--- config.mk ---
export PLATFORM = asap7
export DESIGN_NAME = axi_slv
export DESIGN_NICKNAME = d
export VERILOG_FILES = /design/src/rtl/axi_pkg.sv /design/src/rtl/axi_slv_regbank.sv /design/src/rtl/axi_slv.sv
export SDC_FILE = /design/constraint.sdc
export NUM_CORES = 1
export LEC_CHECK = 0
export ABC_AREA = 1
export BUFFER_PORTS_ARGS = -buffer_cell BUFx2_ASAP7_75t_R
export CORE_ASPECT_RATIO = 0.75
export CORE_MARGIN = 1
export CORE_UTILIZATION = 63
export CORNER = BC
export DETAILED_ROUTE_END_ITERATION = 6
export GPL_TIMING_DRIVEN = 0
export PLACE_DENSITY = 0.94
export RECOVER_POWER = 100
export SYNTH_ARGS = -nofsm -noshare
export SYNTH_HDL_FRONTEND = slang
export SYNTH_SLANG_ARGS = --single-unit
--- constraint.sdc ---
# times in ps, capacitances in fF
create_clock -name clk -period 505 [get_ports clk]
set_input_delay 75.75 -clock clk [delete_from_list [all_inputs] [get_ports clk]]
set_output_delay 75.75 -clock clk [all_outputs]
set_load 2 [all_outputs]
--- src/rtl/axi_pkg.sv ---
// Shared AXI definitions for the slave (and the master that lives beside it).
// Contents: response codes and the slave write/read FSM state encodings.
// No ports.
package axi_pkg;

    localparam logic [1:0] RESP_OKAY   = 2'b00;
    localparam logic [1:0] RESP_SLVERR = 2'b10;

    typedef enum logic [1:0] {
        W_IDLE    = 2'b00,
        W_HAVE_AW = 2'b01,
        W_HAVE_W  = 2'b10,
        W_RESP    = 2'b11
    } w_state_t;

    typedef enum logic {
        R_IDLE = 1'b0,
        R_DATA = 1'b1
    } r_state_t;

endpackage

--- src/rtl/axi_slv_regbank.sv ---
// Register bank for axi_slv: NREG words of DW bits, one synchronous write
// port, one combinational read port, and a flat view of all contents.
// Ports:
//   clk, rstn          clock, async active-low reset (clears every word)
//   we, waddr, wdata   write port, lands on the rising edge
//   raddr, rdata       read port, returns current (pre-edge) contents
//   regs               flat contents, word i at [i*DW +: DW]
module axi_slv_regbank #(
    parameter int DW   = 32,
    parameter int NREG = 4,
    parameter int IW   = $clog2(NREG)
) (
    input  logic               clk,
    input  logic               rstn,
    input  logic               we,
    input  logic [IW-1:0]      waddr,
    input  logic [DW-1:0]      wdata,
    input  logic [IW-1:0]      raddr,
    output logic [DW-1:0]      rdata,
    output logic [NREG*DW-1:0] regs
);

    logic [DW-1:0] mem [NREG];

    always_ff @(posedge clk or negedge rstn) begin
        if (!rstn) begin
            for (int i = 0; i < NREG; i++) begin
                mem[i] <= '0;
            end
        end else if (we) begin
            mem[waddr] <= wdata;
        end
    end

    assign rdata = mem[raddr];

    for (genvar g = 0; g < NREG; g++) begin : g_flat
        assign regs[g*DW +: DW] = mem[g];
    end

endmodule

--- src/rtl/axi_slv.sv ---
// AXI4-Lite style register slave: independent write and read FSMs in front
// of an NREG x DW register bank. Every output is a flop.
// Ports:
//   clk, rstn                          clock, async active-low reset
//   awvalid/awready/awaddr             write-address channel
//   wvalid/wready/wdata                write-data channel
//   bvalid/bready/bresp                write-response channel
//   arvalid/arready/araddr             read-address channel
//   rvalid/rready/rdata/rresp          read-data channel
//   regs                               flat register contents
//
// state      | meaning
// W_IDLE     | waiting for AW and/or W (awready=1, wready=1)
// W_HAVE_AW  | address latched, waiting for data (wready=1)
// W_HAVE_W   | data latched, waiting for address (awready=1)
// W_RESP     | write done, bvalid held until bready
// R_IDLE     | waiting for AR (arready=1)
// R_DATA     | rdata/rresp held with rvalid until rready
module axi_slv
    import axi_pkg::*;
#(
    parameter int AW   = 32,
    parameter int DW   = 32,
    parameter int NREG = 4
) (
    input  logic               clk,
    input  logic               rstn,
    input  logic               awvalid,
    output logic               awready,
    input  logic [AW-1:0]      awaddr,
    input  logic               wvalid,
    output logic               wready,
    input  logic [DW-1:0]      wdata,
    output logic               bvalid,
    input  logic               bready,
    output logic [1:0]         bresp,
    input  logic               arvalid,
    output logic               arready,
    input  logic [AW-1:0]      araddr,
    output logic               rvalid,
    input  logic               rready,
    output logic [DW-1:0]      rdata,
    output logic [1:0]         rresp,
    output logic [NREG*DW-1:0] regs
);

    localparam int IW = $clog2(NREG);

    // In range when the word address addr[AW-1:2] is below NREG, i.e. every
    // bit above the index field is zero.
    function automatic logic in_range(input logic [AW-1:0] a);
        return (a >> (2 + IW)) == '0;
    endfunction

    w_state_t      w_state, w_state_nxt;
    r_state_t      r_state, r_state_nxt;

    logic          awready_q, wready_q, bvalid_q, arready_q, rvalid_q;
    logic [1:0]    bresp_q, rresp_q;
    logic [DW-1:0] rdata_q;
    logic [AW-1:0] aw_addr_q;
    logic [DW-1:0] w_data_q;

    logic          aw_hs, w_hs, ar_hs;
    logic          commit, wr_en;
    logic [AW-1:0] cm_addr;
    logic [DW-1:0] cm_data;
    logic [DW-1:0] rd_word;

    assign aw_hs = awvalid & awready_q;
    assign w_hs  = wvalid & wready_q;
    assign ar_hs = arvalid & arready_q;

    // Write FSM: commit marks the edge entering W_RESP; the address/data
    // come from the live bus or the latched copy, whichever arrived last.
    always_comb begin
        w_state_nxt = w_state;
        commit      = 1'b0;
        cm_addr     = aw_addr_q;
        cm_data     = w_data_q;
        case (w_state)
            W_IDLE: begin
                if (aw_hs && w_hs) begin
                    w_state_nxt = W_RESP;
                    commit      = 1'b1;
                    cm_addr     = awaddr;
                    cm_data     = wdata;
                end else if (aw_hs) begin
                    w_state_nxt = W_HAVE_AW;
                end else if (w_hs) begin
                    w_state_nxt = W_HAVE_W;
                end
            end
            W_HAVE_AW: begin
                if (w_hs) begin
                    w_state_nxt = W_RESP;
                    commit      = 1'b1;
                    cm_data     = wdata;
                end
            end
            W_HAVE_W: begin
                if (aw_hs) begin
                    w_state_nxt = W_RESP;
                    commit      = 1'b1;
                    cm_addr     = awaddr;
                end
            end
            W_RESP: begin
                if (bvalid_q && bready) begin
                    w_state_nxt = W_IDLE;
                end
            end
            default: w_state_nxt = W_IDLE;
        endcase
    end

    assign wr_en = commit && in_range(cm_addr);

    // Readies/valid are registered from the next state so they track the
    // state flop exactly and come out of reset low, rising one edge later.
    always_ff @(posedge clk or negedge rstn) begin
        if (!rstn) begin
            w_state   <= W_IDLE;
            awready_q <= 1'b0;
            wready_q  <= 1'b0;
            bvalid_q  <= 1'b0;
            bresp_q   <= RESP_OKAY;
            aw_addr_q <= '0;
            w_data_q  <= '0;
        end else begin
            w_state   <= w_state_nxt;
            awready_q <= (w_state_nxt == W_IDLE) || (w_state_nxt == W_HAVE_W);
            wready_q  <= (w_state_nxt == W_IDLE) || (w_state_nxt == W_HAVE_AW);
            bvalid_q  <= (w_state_nxt == W_RESP);
            if (commit) begin
                bresp_q <= in_range(cm_addr) ? RESP_OKAY : RESP_SLVERR;
            end
            if (aw_hs) begin
                aw_addr_q <= awaddr;
            end
            if (w_hs) begin
                w_data_q <= wdata;
            end
        end
    end

    always_comb begin
        r_state_nxt = r_state;
        case (r_state)
            R_IDLE:  if (ar_hs) r_state_nxt = R_DATA;
            R_DATA:  if (rvalid_q && rready) r_state_nxt = R_IDLE;
            default: r_state_nxt = R_IDLE;
        endcase
    end

    // The read samples the bank before the edge, so a write committing on
    // the same edge is not visible to it.
    always_ff @(posedge clk or negedge rstn) begin
        if (!rstn) begin
            r_state   <= R_IDLE;
            arready_q <= 1'b0;
            rvalid_q  <= 1'b0;
            rdata_q   <= '0;
            rresp_q   <= RESP_OKAY;
        end else begin
            r_state   <= r_state_nxt;
            arready_q <= (r_state_nxt == R_IDLE);
            rvalid_q  <= (r_state_nxt == R_DATA);
            if (ar_hs) begin
                rdata_q <= in_range(araddr) ? rd_word : '0;
                rresp_q <= in_range(araddr) ? RESP_OKAY : RESP_SLVERR;
            end
        end
    end

    axi_slv_regbank #(
        .DW   (DW),
        .NREG (NREG),
        .IW   (IW)
    ) u_regbank (
        .clk   (clk),
        .rstn  (rstn),
        .we    (wr_en),
        .waddr (cm_addr[2 +: IW]),
        .wdata (cm_data),
        .raddr (araddr[2 +: IW]),
        .rdata (rd_word),
        .regs  (regs)
    );

    assign awready = awready_q;
    assign wready  = wready_q;
    assign bvalid  = bvalid_q;
    assign bresp   = bresp_q;
    assign arready = arready_q;
    assign rvalid  = rvalid_q;
    assign rdata   = rdata_q;
    assign rresp   = rresp_q;

endmodule

== Word level (Yosys, flattened, before mapping) ==
Cells that the tools add are included.
Word-level totals
  flip-flop bits (word level): 235
  input bits: 103
  output and inout bits: 169
  word-level logic and storage cells: 71
Operators by class
  order comparisons: 3
  eq/ne operators: 6
  muxes and demuxes: 29
  bitwise gates (word level): 7
  reductions and logical operators: 11
Operators with widths (count)
  $mux W32: 8
  $bwmux W128: 1
  $pmux W32 S2: 2
  $bmux W32 S2: 1
  $demux W32 S2: 1
  $logic_not A32 Y1: 2
  $mux W2: 8
  $eq A2 B2 Y1 const B: 4
  $pmux W2 S4: 1
  $ge A3 B3 Y1 const B: 2
  $not A2 Y3: 2
  $logic_and A1 B1 Y1: 5
  $mux W1: 5
  $eq A2 B1 Y1 const B: 2
  $logic_not A2 Y1: 2
  $and A1 B1 Y1: 3
  $lt A3 B1 Y1 const B: 1
  $pmux W1 S3: 1
  $logic_or A1 B1 Y1: 2
  $not A1 Y1: 2
  $pmux W1 S2: 1

== Longest topological paths before layout ==
Gate-level depths: netlist of the first run.
  depth after elaboration: 10
  gate-level depth with buffers: 16
  mapped depth without buffers: 12

== Cells and area by module ==
A second synthesis of the first run with hierarchy kept.
Second synthesis, totals
  cells, all modules: 1595
  area, all modules: 215.857 um^2
Modules (own cells, without submodules)
  axi_slv_regbank: instances 1, cells each 911, area each 124.251 um^2, sequential area each 48.522 um^2
  axi_slv: instances 1, cells each 684, area each 91.606 um^2, sequential area each 39.045 um^2

== Worst setup path after synthesis of the first run ==
No wires, ideal clock.
  path kind: input port to flip-flop
  from: input awvalid
  to: register u_regbank.mem, in the netlist u_regbank.regs[100]
  library setup time: 15.0 ps
  arrival: 280.6 ps
  data required time: 490.0 ps
  setup slack: 209.4 ps
  stages: 14
  buffers on the path: 3
  cell sequence: INVx2 -> NOR2x2 -> BUFx3 -> NAND2x1 -> NOR3x1 -> AOI21x1 -> NAND2x1 -> NAND2x1 -> NOR2x1 -> NAND2x1 -> BUFx3 -> BUFx3 -> OAI21x1 -> NAND2x1
On the way
  cells in the longest elaborated chain, start to end: 10
  elaborated cells between the ends (all ways): 19
  classes of those cells: order compare: 2; mux: 11; bitwise: 2; reduce/logical: 4
RTL lines
  start, declared: line axi_slv.sv:28  | input logic awvalid,
  $and A1 B1 Y1 (*): line axi_slv.sv:70  | assign aw_hs = awvalid & awready_q;
  $logic_and A1 B1 Y1: line axi_slv.sv:83  | if (aw_hs && w_hs) begin
  $mux W32: line axi_slv.sv:83
  $pmux W32 S2: line axi_slv.sv:81  | case (w_state)
  $not A2 Y3 (implied by the code): line axi_slv_regbank.sv:31  | mem[waddr] <= wdata;
  $ge A3 B3 Y1 (implied by the code) / $lt A3 B1 Y1 (equally long branches): line axi_slv_regbank.sv:31
  $logic_and A1 B1 Y1 (implied by the code): line axi_slv_regbank.sv:31
  $mux W32 (implied by the code): line axi_slv_regbank.sv:31
  $demux W32 S2: line axi_slv_regbank.sv:31
  $bwmux W128: line axi_slv_regbank.sv:31
  end signal, assigned by index: line axi_slv_regbank.sv:31
  end, declared: line axi_slv_regbank.sv:23  | logic [DW-1:0] mem [NREG];
Every way passes the cells marked *; elsewhere a longest branch is shown, timed or not.
A chain may end at the register's enable or synchronous reset.

==> results of run 1 <==
## worst max-delay path by stage
| stage | end | slack [ps] | cells past startpoint |
|---|---|---|---|
| 4_1_cts | u_regbank.regs[35]$_DFFE_PN0P_ | 178 | 14 |
| 3_5_place_dp | u_regbank.regs[89]$_DFFE_PN0P_ | 155 | 15 |
| 3_3_place_gp | aw_addr_q[14]$_DFF_PN0_ | 123 | 1 |
| 5_1_grt | aw_addr_q[15]$_DFF_PN0_ | 107 | 3 |
| 2_1_floorplan | u_regbank.regs[100]$_DFFE_PN0P_ | 209 | 14 |
| 6_report | u_regbank.regs[57]$_DFFE_PN0P_ | 129 | 3 |
## sequential cells by signal (all words and copies together) (netlist names)
register        count
u_regbank.regs    128
rdata              32
w_data_q           32
aw_addr_q          30
w_state             2
arready             1
awready             1
bresp               1
bvalid              1
rresp               1
rvalid              1
wready              1
## synth_stat cells, types with 7 or more instances
cell type,count
AND2x2,8
AND3x1,21
AO21x1,48
AO32x1,31
AOI21x1,30
BUFx2,64
BUFx3,36
BUFx6f,7
DFFASRHQNx1,231
INVx1,214
INVx2,7
NAND2x1,350
NAND3x1,138
NOR2x1,36
OA21x2,56
OAI21x1,198
OAI22x1,32
OR4x1,10
## metrics by stage
| stage | instances | setup slack [ps] | total power [mW] | hold WS (ps) |
|---|---|---|---|---|
| after floorplan | 1776 | 209 | 1.97 | 37.9 |
| after global placement | 2156 | 123 | 2.19 | 39.0 |
| after detailed placement | 2158 | 155 | 2.21 | 39.2 |
| after CTS | 2203 | 178 | 2.81 | 12.9 |
| after global routing | 2203 | 107 | 2.88 | 13.5 |
| final | 2203 | 129 | 2.81 | 16.5 |
## metal layers
metal	vias to the layer above	wire (µm)	global-route usage (%)
M5	4	218	3.68
M6	2	2	0.0150
M2	8854	1630	37.2
M1	5814	-	-
M4	228	1020	4.98
M7	-	8	0.0271
M3	1691	2570	30.0
## layout by cell type (no fill, tap or decap), types with 5 or more instances in the layout
cell         count
AOI21x1         30
AO32x1          31
AND2x2           8
NOR2x1          37
OR4x1           10
OA21x2          56
NAND3x1        138
NAND2x1        351
BUFx2          359
BUFx8           31
INVx1          216
AND4x1           5
TIEHIx1        231
DFFASRHQNx1    231
INVx2            6
AND3x1          21
OAI22x1         32
AO21x1          48
BUFx3           19
OAI21x1        198
## report_power, final
part	switching, mW	internal, mW	leakage [nW]
Combinational	1.09	0.405	99.1
Clock	0.246	0.361	6.16
Sequential	0.0869	0.619	24.3
Total	1.42	1.38	130
## cells by family after synthesis
kind of cell	Yosys count	share of synthesized area, %
simple gates	581	28.9
other cells	2	0.0409
compound gates	396	21.0
flops	231	41.0
buf+inv	335	9.05
## area by class of cell
class | count | share of cell area, %
inverters | 223 | 3.90
repair buffers | 266 | 7.66
clock buffers | 45 | 2.83
multi-input cells | 977 | 42.1
well taps | 116 | 1.34
flip-flops and latches | 231 | 34.6
plain buffers | 112 | 3.49
tie cells | 233 | 4.03
## worst reg2reg max path, stage by stage, from the launching register on
cell and delay (ps):
DFFASRHQNx1 39, BUFx2 30, INVx1 23, NAND2x2 16
BUFx2 31, NAND2x1 13, OA21x2 16, NAND2x1 10
OAI21x1 11, AOI21x1 29, NAND2x1 31, INVx1 32
BUFx2 40, NAND3x1 15, NAND2x1 10
==> results by group, run 1 <==
Status
  – Status: finished, violations left
  – Failing checks: max-slew violations

Clock network
  – Clock Sinks: 231
  – CTS Buffer Depth: 3
  – Worst skew pair latency: 77 ps
  – CTS tree: done
  – CTS buffer count: 26
  – Cts repair resizes: 0
  – Worst-path clk slew: 12 ps
  – Root Buffer: BUFx4
  – Setup Buffers After CTS: 0
  – CTS H-tree depth: 1
  – # hold bufs at CTS: 0

Floorplan
  – Num rows: 58
  – Die Span Y: 18.0 µm
  – Core ar.: 332 µm²
  – Die W: 23.3 µm
  – Starting Density: 64.3%
  – I/O pin cnt: 272
  – Die ar.: 418 µm²

Critical path
  – Worst setup path class: in -> async
  – CP max stage delay: 118 ps
  – Crit Path Max Fanout: 84
  – WP data arrival: 471 ps
  – Critical path's slowest cell: BUFx2
  – Worst-case reg-to-reg path depth: 14
  – Top delay family on crit path: buffers and inverters
  – FF-to-FF End: u_regbank.regs[24]$_DFFE_PN0P_
  – CP Cell Sequence: BUFx2, BUFx2, BUFx2
  – Crit. End Element: asynchronous set/reset pin
  – RR Startpoint: awready$_DFF_PN0_
  – Worst Setup Start Kind: input port
  – Setup slack, reg-to-reg: 143 ps
  – CP required: 600 ps
  – Crit-path most repeated cell: BUFx2
  – Crit. Startpoint: rstn
  – Worst Path Buf+Inv: 3

Route
  – DR iter-0 viols: 385
  – Final wirelength: 5.45 mm
  – DRT antenna net count: 0
  – Residual DRC: 0
  – Post-DR wirelength/cell: 2.47 µm
  – DR pass1 iterations: 4
  – Post-DR vias/cell: 7.53
  – DR vias: 16593

Layout
  – Design Area, Final: 253 µm²
  – Final layout net count: 2173
  – Antenna diodes: 0
  – Fillers: 1565
  – Area added between synthesis and finish: 18.4%
  – Fin util: 76.1%
  – Layout cell share with drive strength beyond 1: 24.0%
  – Multi-input gate area: 107 µm²
  – Register area: 87.6 µm²

Timing
  – Final setup violation count: 0
  – Max-slew headroom: -0.396%
  – Final hold violation count: 0
  – Fmax: 2.66 GHz
  – Fin Clk Skew: 8.24 ps
  – Worst-margin pin slew: 321 ps
  – Setup TNS: 0 ps
  – RSZ-0062 raised after global routing: no
  – Pins Over Slew Limit: 7
  – Fin crit period: 376 ps
  – Fin crit share: 74.5%

Yosys
  – Async set-reset flop share out of synthesis: 100%
  – Top-area cell type share of the netlist area: 41.0%
  – Cell count after synthesis: 1545
  – Ranking of synthesized cells by area: DFFASRHQNx1 41%, NAND2x1 14%, OAI21x1 11%, NAND3x1 10%, INVx1 4.4%
  – Netlist cell types: 28
  – Yosys top cell by area: DFFASRHQNx1
  – Post-Synthesis Cell Area: 214 µm²
  – Register area share after synthesis: 41.0%
  – FF+latch count, synth: 231
  – Ys flop type: DFFASRHQNx1
  – Synthesized area per cell: 0.138 µm²
  – Ys Warns: 1

Placed design
  – Final Wtd Congestion: 0.598
  – Post-DP HPWL: 4.24 mm
  – PortBufs: 264
  – Placed cell areas: 247 µm²

Hold path
  – Hold path endpoint: aw_addr_q[4]$_DFF_PN0_
  – Worst min path class: in -> reg
  – HP Start: awaddr[4]
  – Worst hold stages: 3

Pwr
  – P_leak: 130 nW
  – Peak supply drop: 4.69 mV
  – Power per cell area: 11100 mW/mm²

Global routing
  – Largest net degree at the start of global routing: 85
  – First-pass GRT wire length: 8.18 mm
  – Congestion Overflow GR: 0
  – Total track usage: 15.4%
  – Vias in the first global route: 15011

Job
  – Max_cap viols: 0
No activity file was read; power rests on OpenSTA's default activity.
==> run 2: changes to the inputs <==
CORE_UTILIZATION = 52   (was 63)
PLACE_DENSITY = 0.84   (was 0.94)
clock period = 320 ps   (was 505 ps; I/O delays follow)
==> run 2 against run 1 <==
Compared with the run above: the flow still finishes with violations (max-slew violations); combinational power increased by 63%; routed wire length is 2.5% higher; sequential power is 57% higher; count of clock-buffer cells in the layout is 23 lower; critical path depth increased by 12; largest cell class unchanged.
==> results by group, run 2 (same netlist as run 1, synthesis figures left out) <==
Pwr
  – Sw frac: 51.5%
  – Power per cell area: 17200 mW/mm²
  – Clock power frac: 20.0%
  – Total power: 4.42 mW
  – Comb pwr share: 54.9%
  – P_leak: 133 nW
  – Seq pwr share: 25.1%
  – Psw: 2.28 mW
  – Int Power: 2.14 mW
  – Peak supply drop: 6.42 mV

Route
  – Final wirelength: 5.58 mm
  – Residual DRC: 0
  – DRT antenna net count: 0
  – DR iter-0 viols: 410
  – Post-DR vias/cell: 7.43
  – DR pass1 iterations: 4
  – Post-DR wirelength/cell: 2.49 µm
  – DR vias: 16653

Floorplan
  – Die Span Y: 19.6 µm
  – Num rows: 64
  – Die ar.: 497 µm²
  – Core ar.: 404 µm²
  – Die W: 25.4 µm
  – Starting Density: 52.9%
  – I/O pin cnt: 272

Placed design
  – Final Wtd Congestion: 0.593
  – Placed cell areas: 247 µm²
  – PortBufs: 264
  – Post-DP HPWL: 4.32 mm

Clock network
  – CTS H-tree depth: 1
  – Root Buffer: BUFx8
  – CTS buffer count: 14
  – Worst-path clk slew: 18 ps
  – Worst skew pair latency: 66 ps
  – Clock Sinks: 231
  – CTS Buffer Depth: 3
  – CTS tree: done

Global routing
  – Vias in the first global route: 14828
  – Largest net degree at the start of global routing: 83
  – First-pass GRT wire length: 8.34 mm
  – Congestion Overflow GR: 0
  – Total track usage: 13.3%

Layout
  – Commonest cells after routing, fill and taps aside: 374 x BUFx2, 350 x NAND2x1, 231 x DFFASRHQNx1, 231 x TIEHIx1, 214 x INVx1
  – Design Area, Final: 256 µm²
  – Layout cell share with drive strength beyond 1: 25.1%
  – Area added between synthesis and finish: 19.8%
  – Antenna diodes: 0
  – Largest register FFs: 128
  – Most common cell after layout, fill and taps aside: BUFx2
  – Final layout net count: 2207

Critical path
  – Crit Path Max Fanout: 10
  – Crit. End Element: flip-flop
  – Worst setup path class: reg -> reg
  – Critical path's slowest cell: DFFASRHQNx1
  – CP max stage delay: 43 ps
  – Crit-path most repeated cell: NAND2x1
  – Worst Setup Start Kind: flip-flop
  – CP required: 366 ps
  – CP Cell Sequence: BUFx6f, INVx3, NAND2x2, BUFx3, NAND2x1, AOI21x1, NAND3x1, NAND2x1, NAND2x1, NOR2x1, NAND2x1, BUFx3, BUFx3, OAI21x1, NAND2x1
  – WP data arrival: 357 ps
  – Top delay family on crit path: buffers and inverters
  – Worst Path Buf+Inv: 5

Timing
  – Final hold violation count: 0
  – Final setup violation count: 0
  – Fin crit period: 312 ps
  – Fin crit share: 97.4%
  – RSZ-0062 raised after global routing: yes
  – Fmax: 3.21 GHz
  – Max-slew headroom: -3.05%
  – Worst-margin pin slew: 330 ps
  – Pins Over Slew Limit: 31
  – Fin Clk Skew: 8.08 ps

Hold path
  – Worst min path class: in -> reg

Status
  – Status: finished, violations left
  – Failing checks: max-slew violations

Job
  – Max_cap viols: 0
==> run 2: cell count changes in the layout (fill, tap and decap cells not counted), moves of 2 or more <==
| cell | change |
|---|---|
| BUFx16f | +12 |
| BUFx2 | +15 |
| BUFx3 | +21 |
| BUFx4 | -3 |
| BUFx6f | +5 |
| BUFx8 | -26 |
| INVx1 | -2 |
| INVx3 | +3 |
==> run 2: power by group through the flow <==
stage | sequential [mW] | clock [mW] | combinational (mW)
6_report | 1.11 | 0.883 | 2.43
5_1_grt | 1.12 | 0.912 | 2.51
4_1_cts | 1.11 | 0.884 | 2.39
3_5_place_dp | 1.13 | 0 | 2.37
3_3_place_gp | 1.13 | 0 | 2.33
2_1_floorplan | 1.11 | 0 | 2.00
==> run 2: worst paths after layout <==
| path | from | end | depth (start not counted) | slack [ps] |
|---|---|---|---|---|
| min in group asynchronous | rstn | rdata[20]$_DFFE_PN0P_ | 2 | 32 |
| min reg2reg | rdata[5]$_DFFE_PN0P_ | rdata[5]$_DFFE_PN0P_ | 1 | 40 |
| max reg2reg | awready$_DFF_PN0_ | u_regbank.regs[112]$_DFFE_PN0P_ | 15 | 8 |
| max | awready$_DFF_PN0_ | u_regbank.regs[112]$_DFFE_PN0P_ | 15 | 8 |
| min | awaddr[3] | aw_addr_q[3]$_DFF_PN0_ | 2 | 0.5 |
| max in group asynchronous | rstn | u_regbank.regs[89]$_DFFE_PN0P_ | 3 | 56 |
==> run 2: area by class of cell <==
class	instances	area (µm²)
multi-input cells	977	107
tie cells	233	10.2
well taps	128	3.73
fillers	1999	148
clock buffers	22	5.57
flip-flops and latches	231	87.6
plain buffers	112	9.39
inverters	223	9.91
clock inverters	2	0.146
repair buffers	312	22.9
==> run 2: stage by stage <==
| stage | hold slack (ps) | cells | utilization (%) | setup slack, ps | setup TNS [ps] |
|---|---|---|---|---|---|
| final | 0.539 | 2240 | 63.4 | 8.30 | 0 |
| after global routing | 0.101 | 2240 | 63.4 | -1.56 | -4.70 |
| after CTS | 0.0246 | 2222 | 63.2 | 5.33 | 0 |
| after detailed placement | 39.2 | 2170 | 61.3 | -3.96 | -136 |
| after global placement | 39.0 | 2168 | 61.1 | -37.1 | -4723 |
| after floorplan | 31.1 | 1776 | - | 34.3 | 0 |
==> run 2: timing repair <==
item / CTS / global route
pin swaps: 0 / 1
resized for setup: 0 / 1
setup buffers: 1 / 3
hold buffers: 27 / 15
endpoints found under the hold margin: 27 / 15
endpoints found under the setup margin: 114 / 95
==> run 2: per-layer routing <==
metal  vias up  GRT usage [%]  wire [µm]
M3        1491           26.0       2650
M2        9064           32.4       1860
M7           -              0          0
M4         223           3.65        858
M6           0              0          0
M1        5873              -          -
M5           2           3.13        219
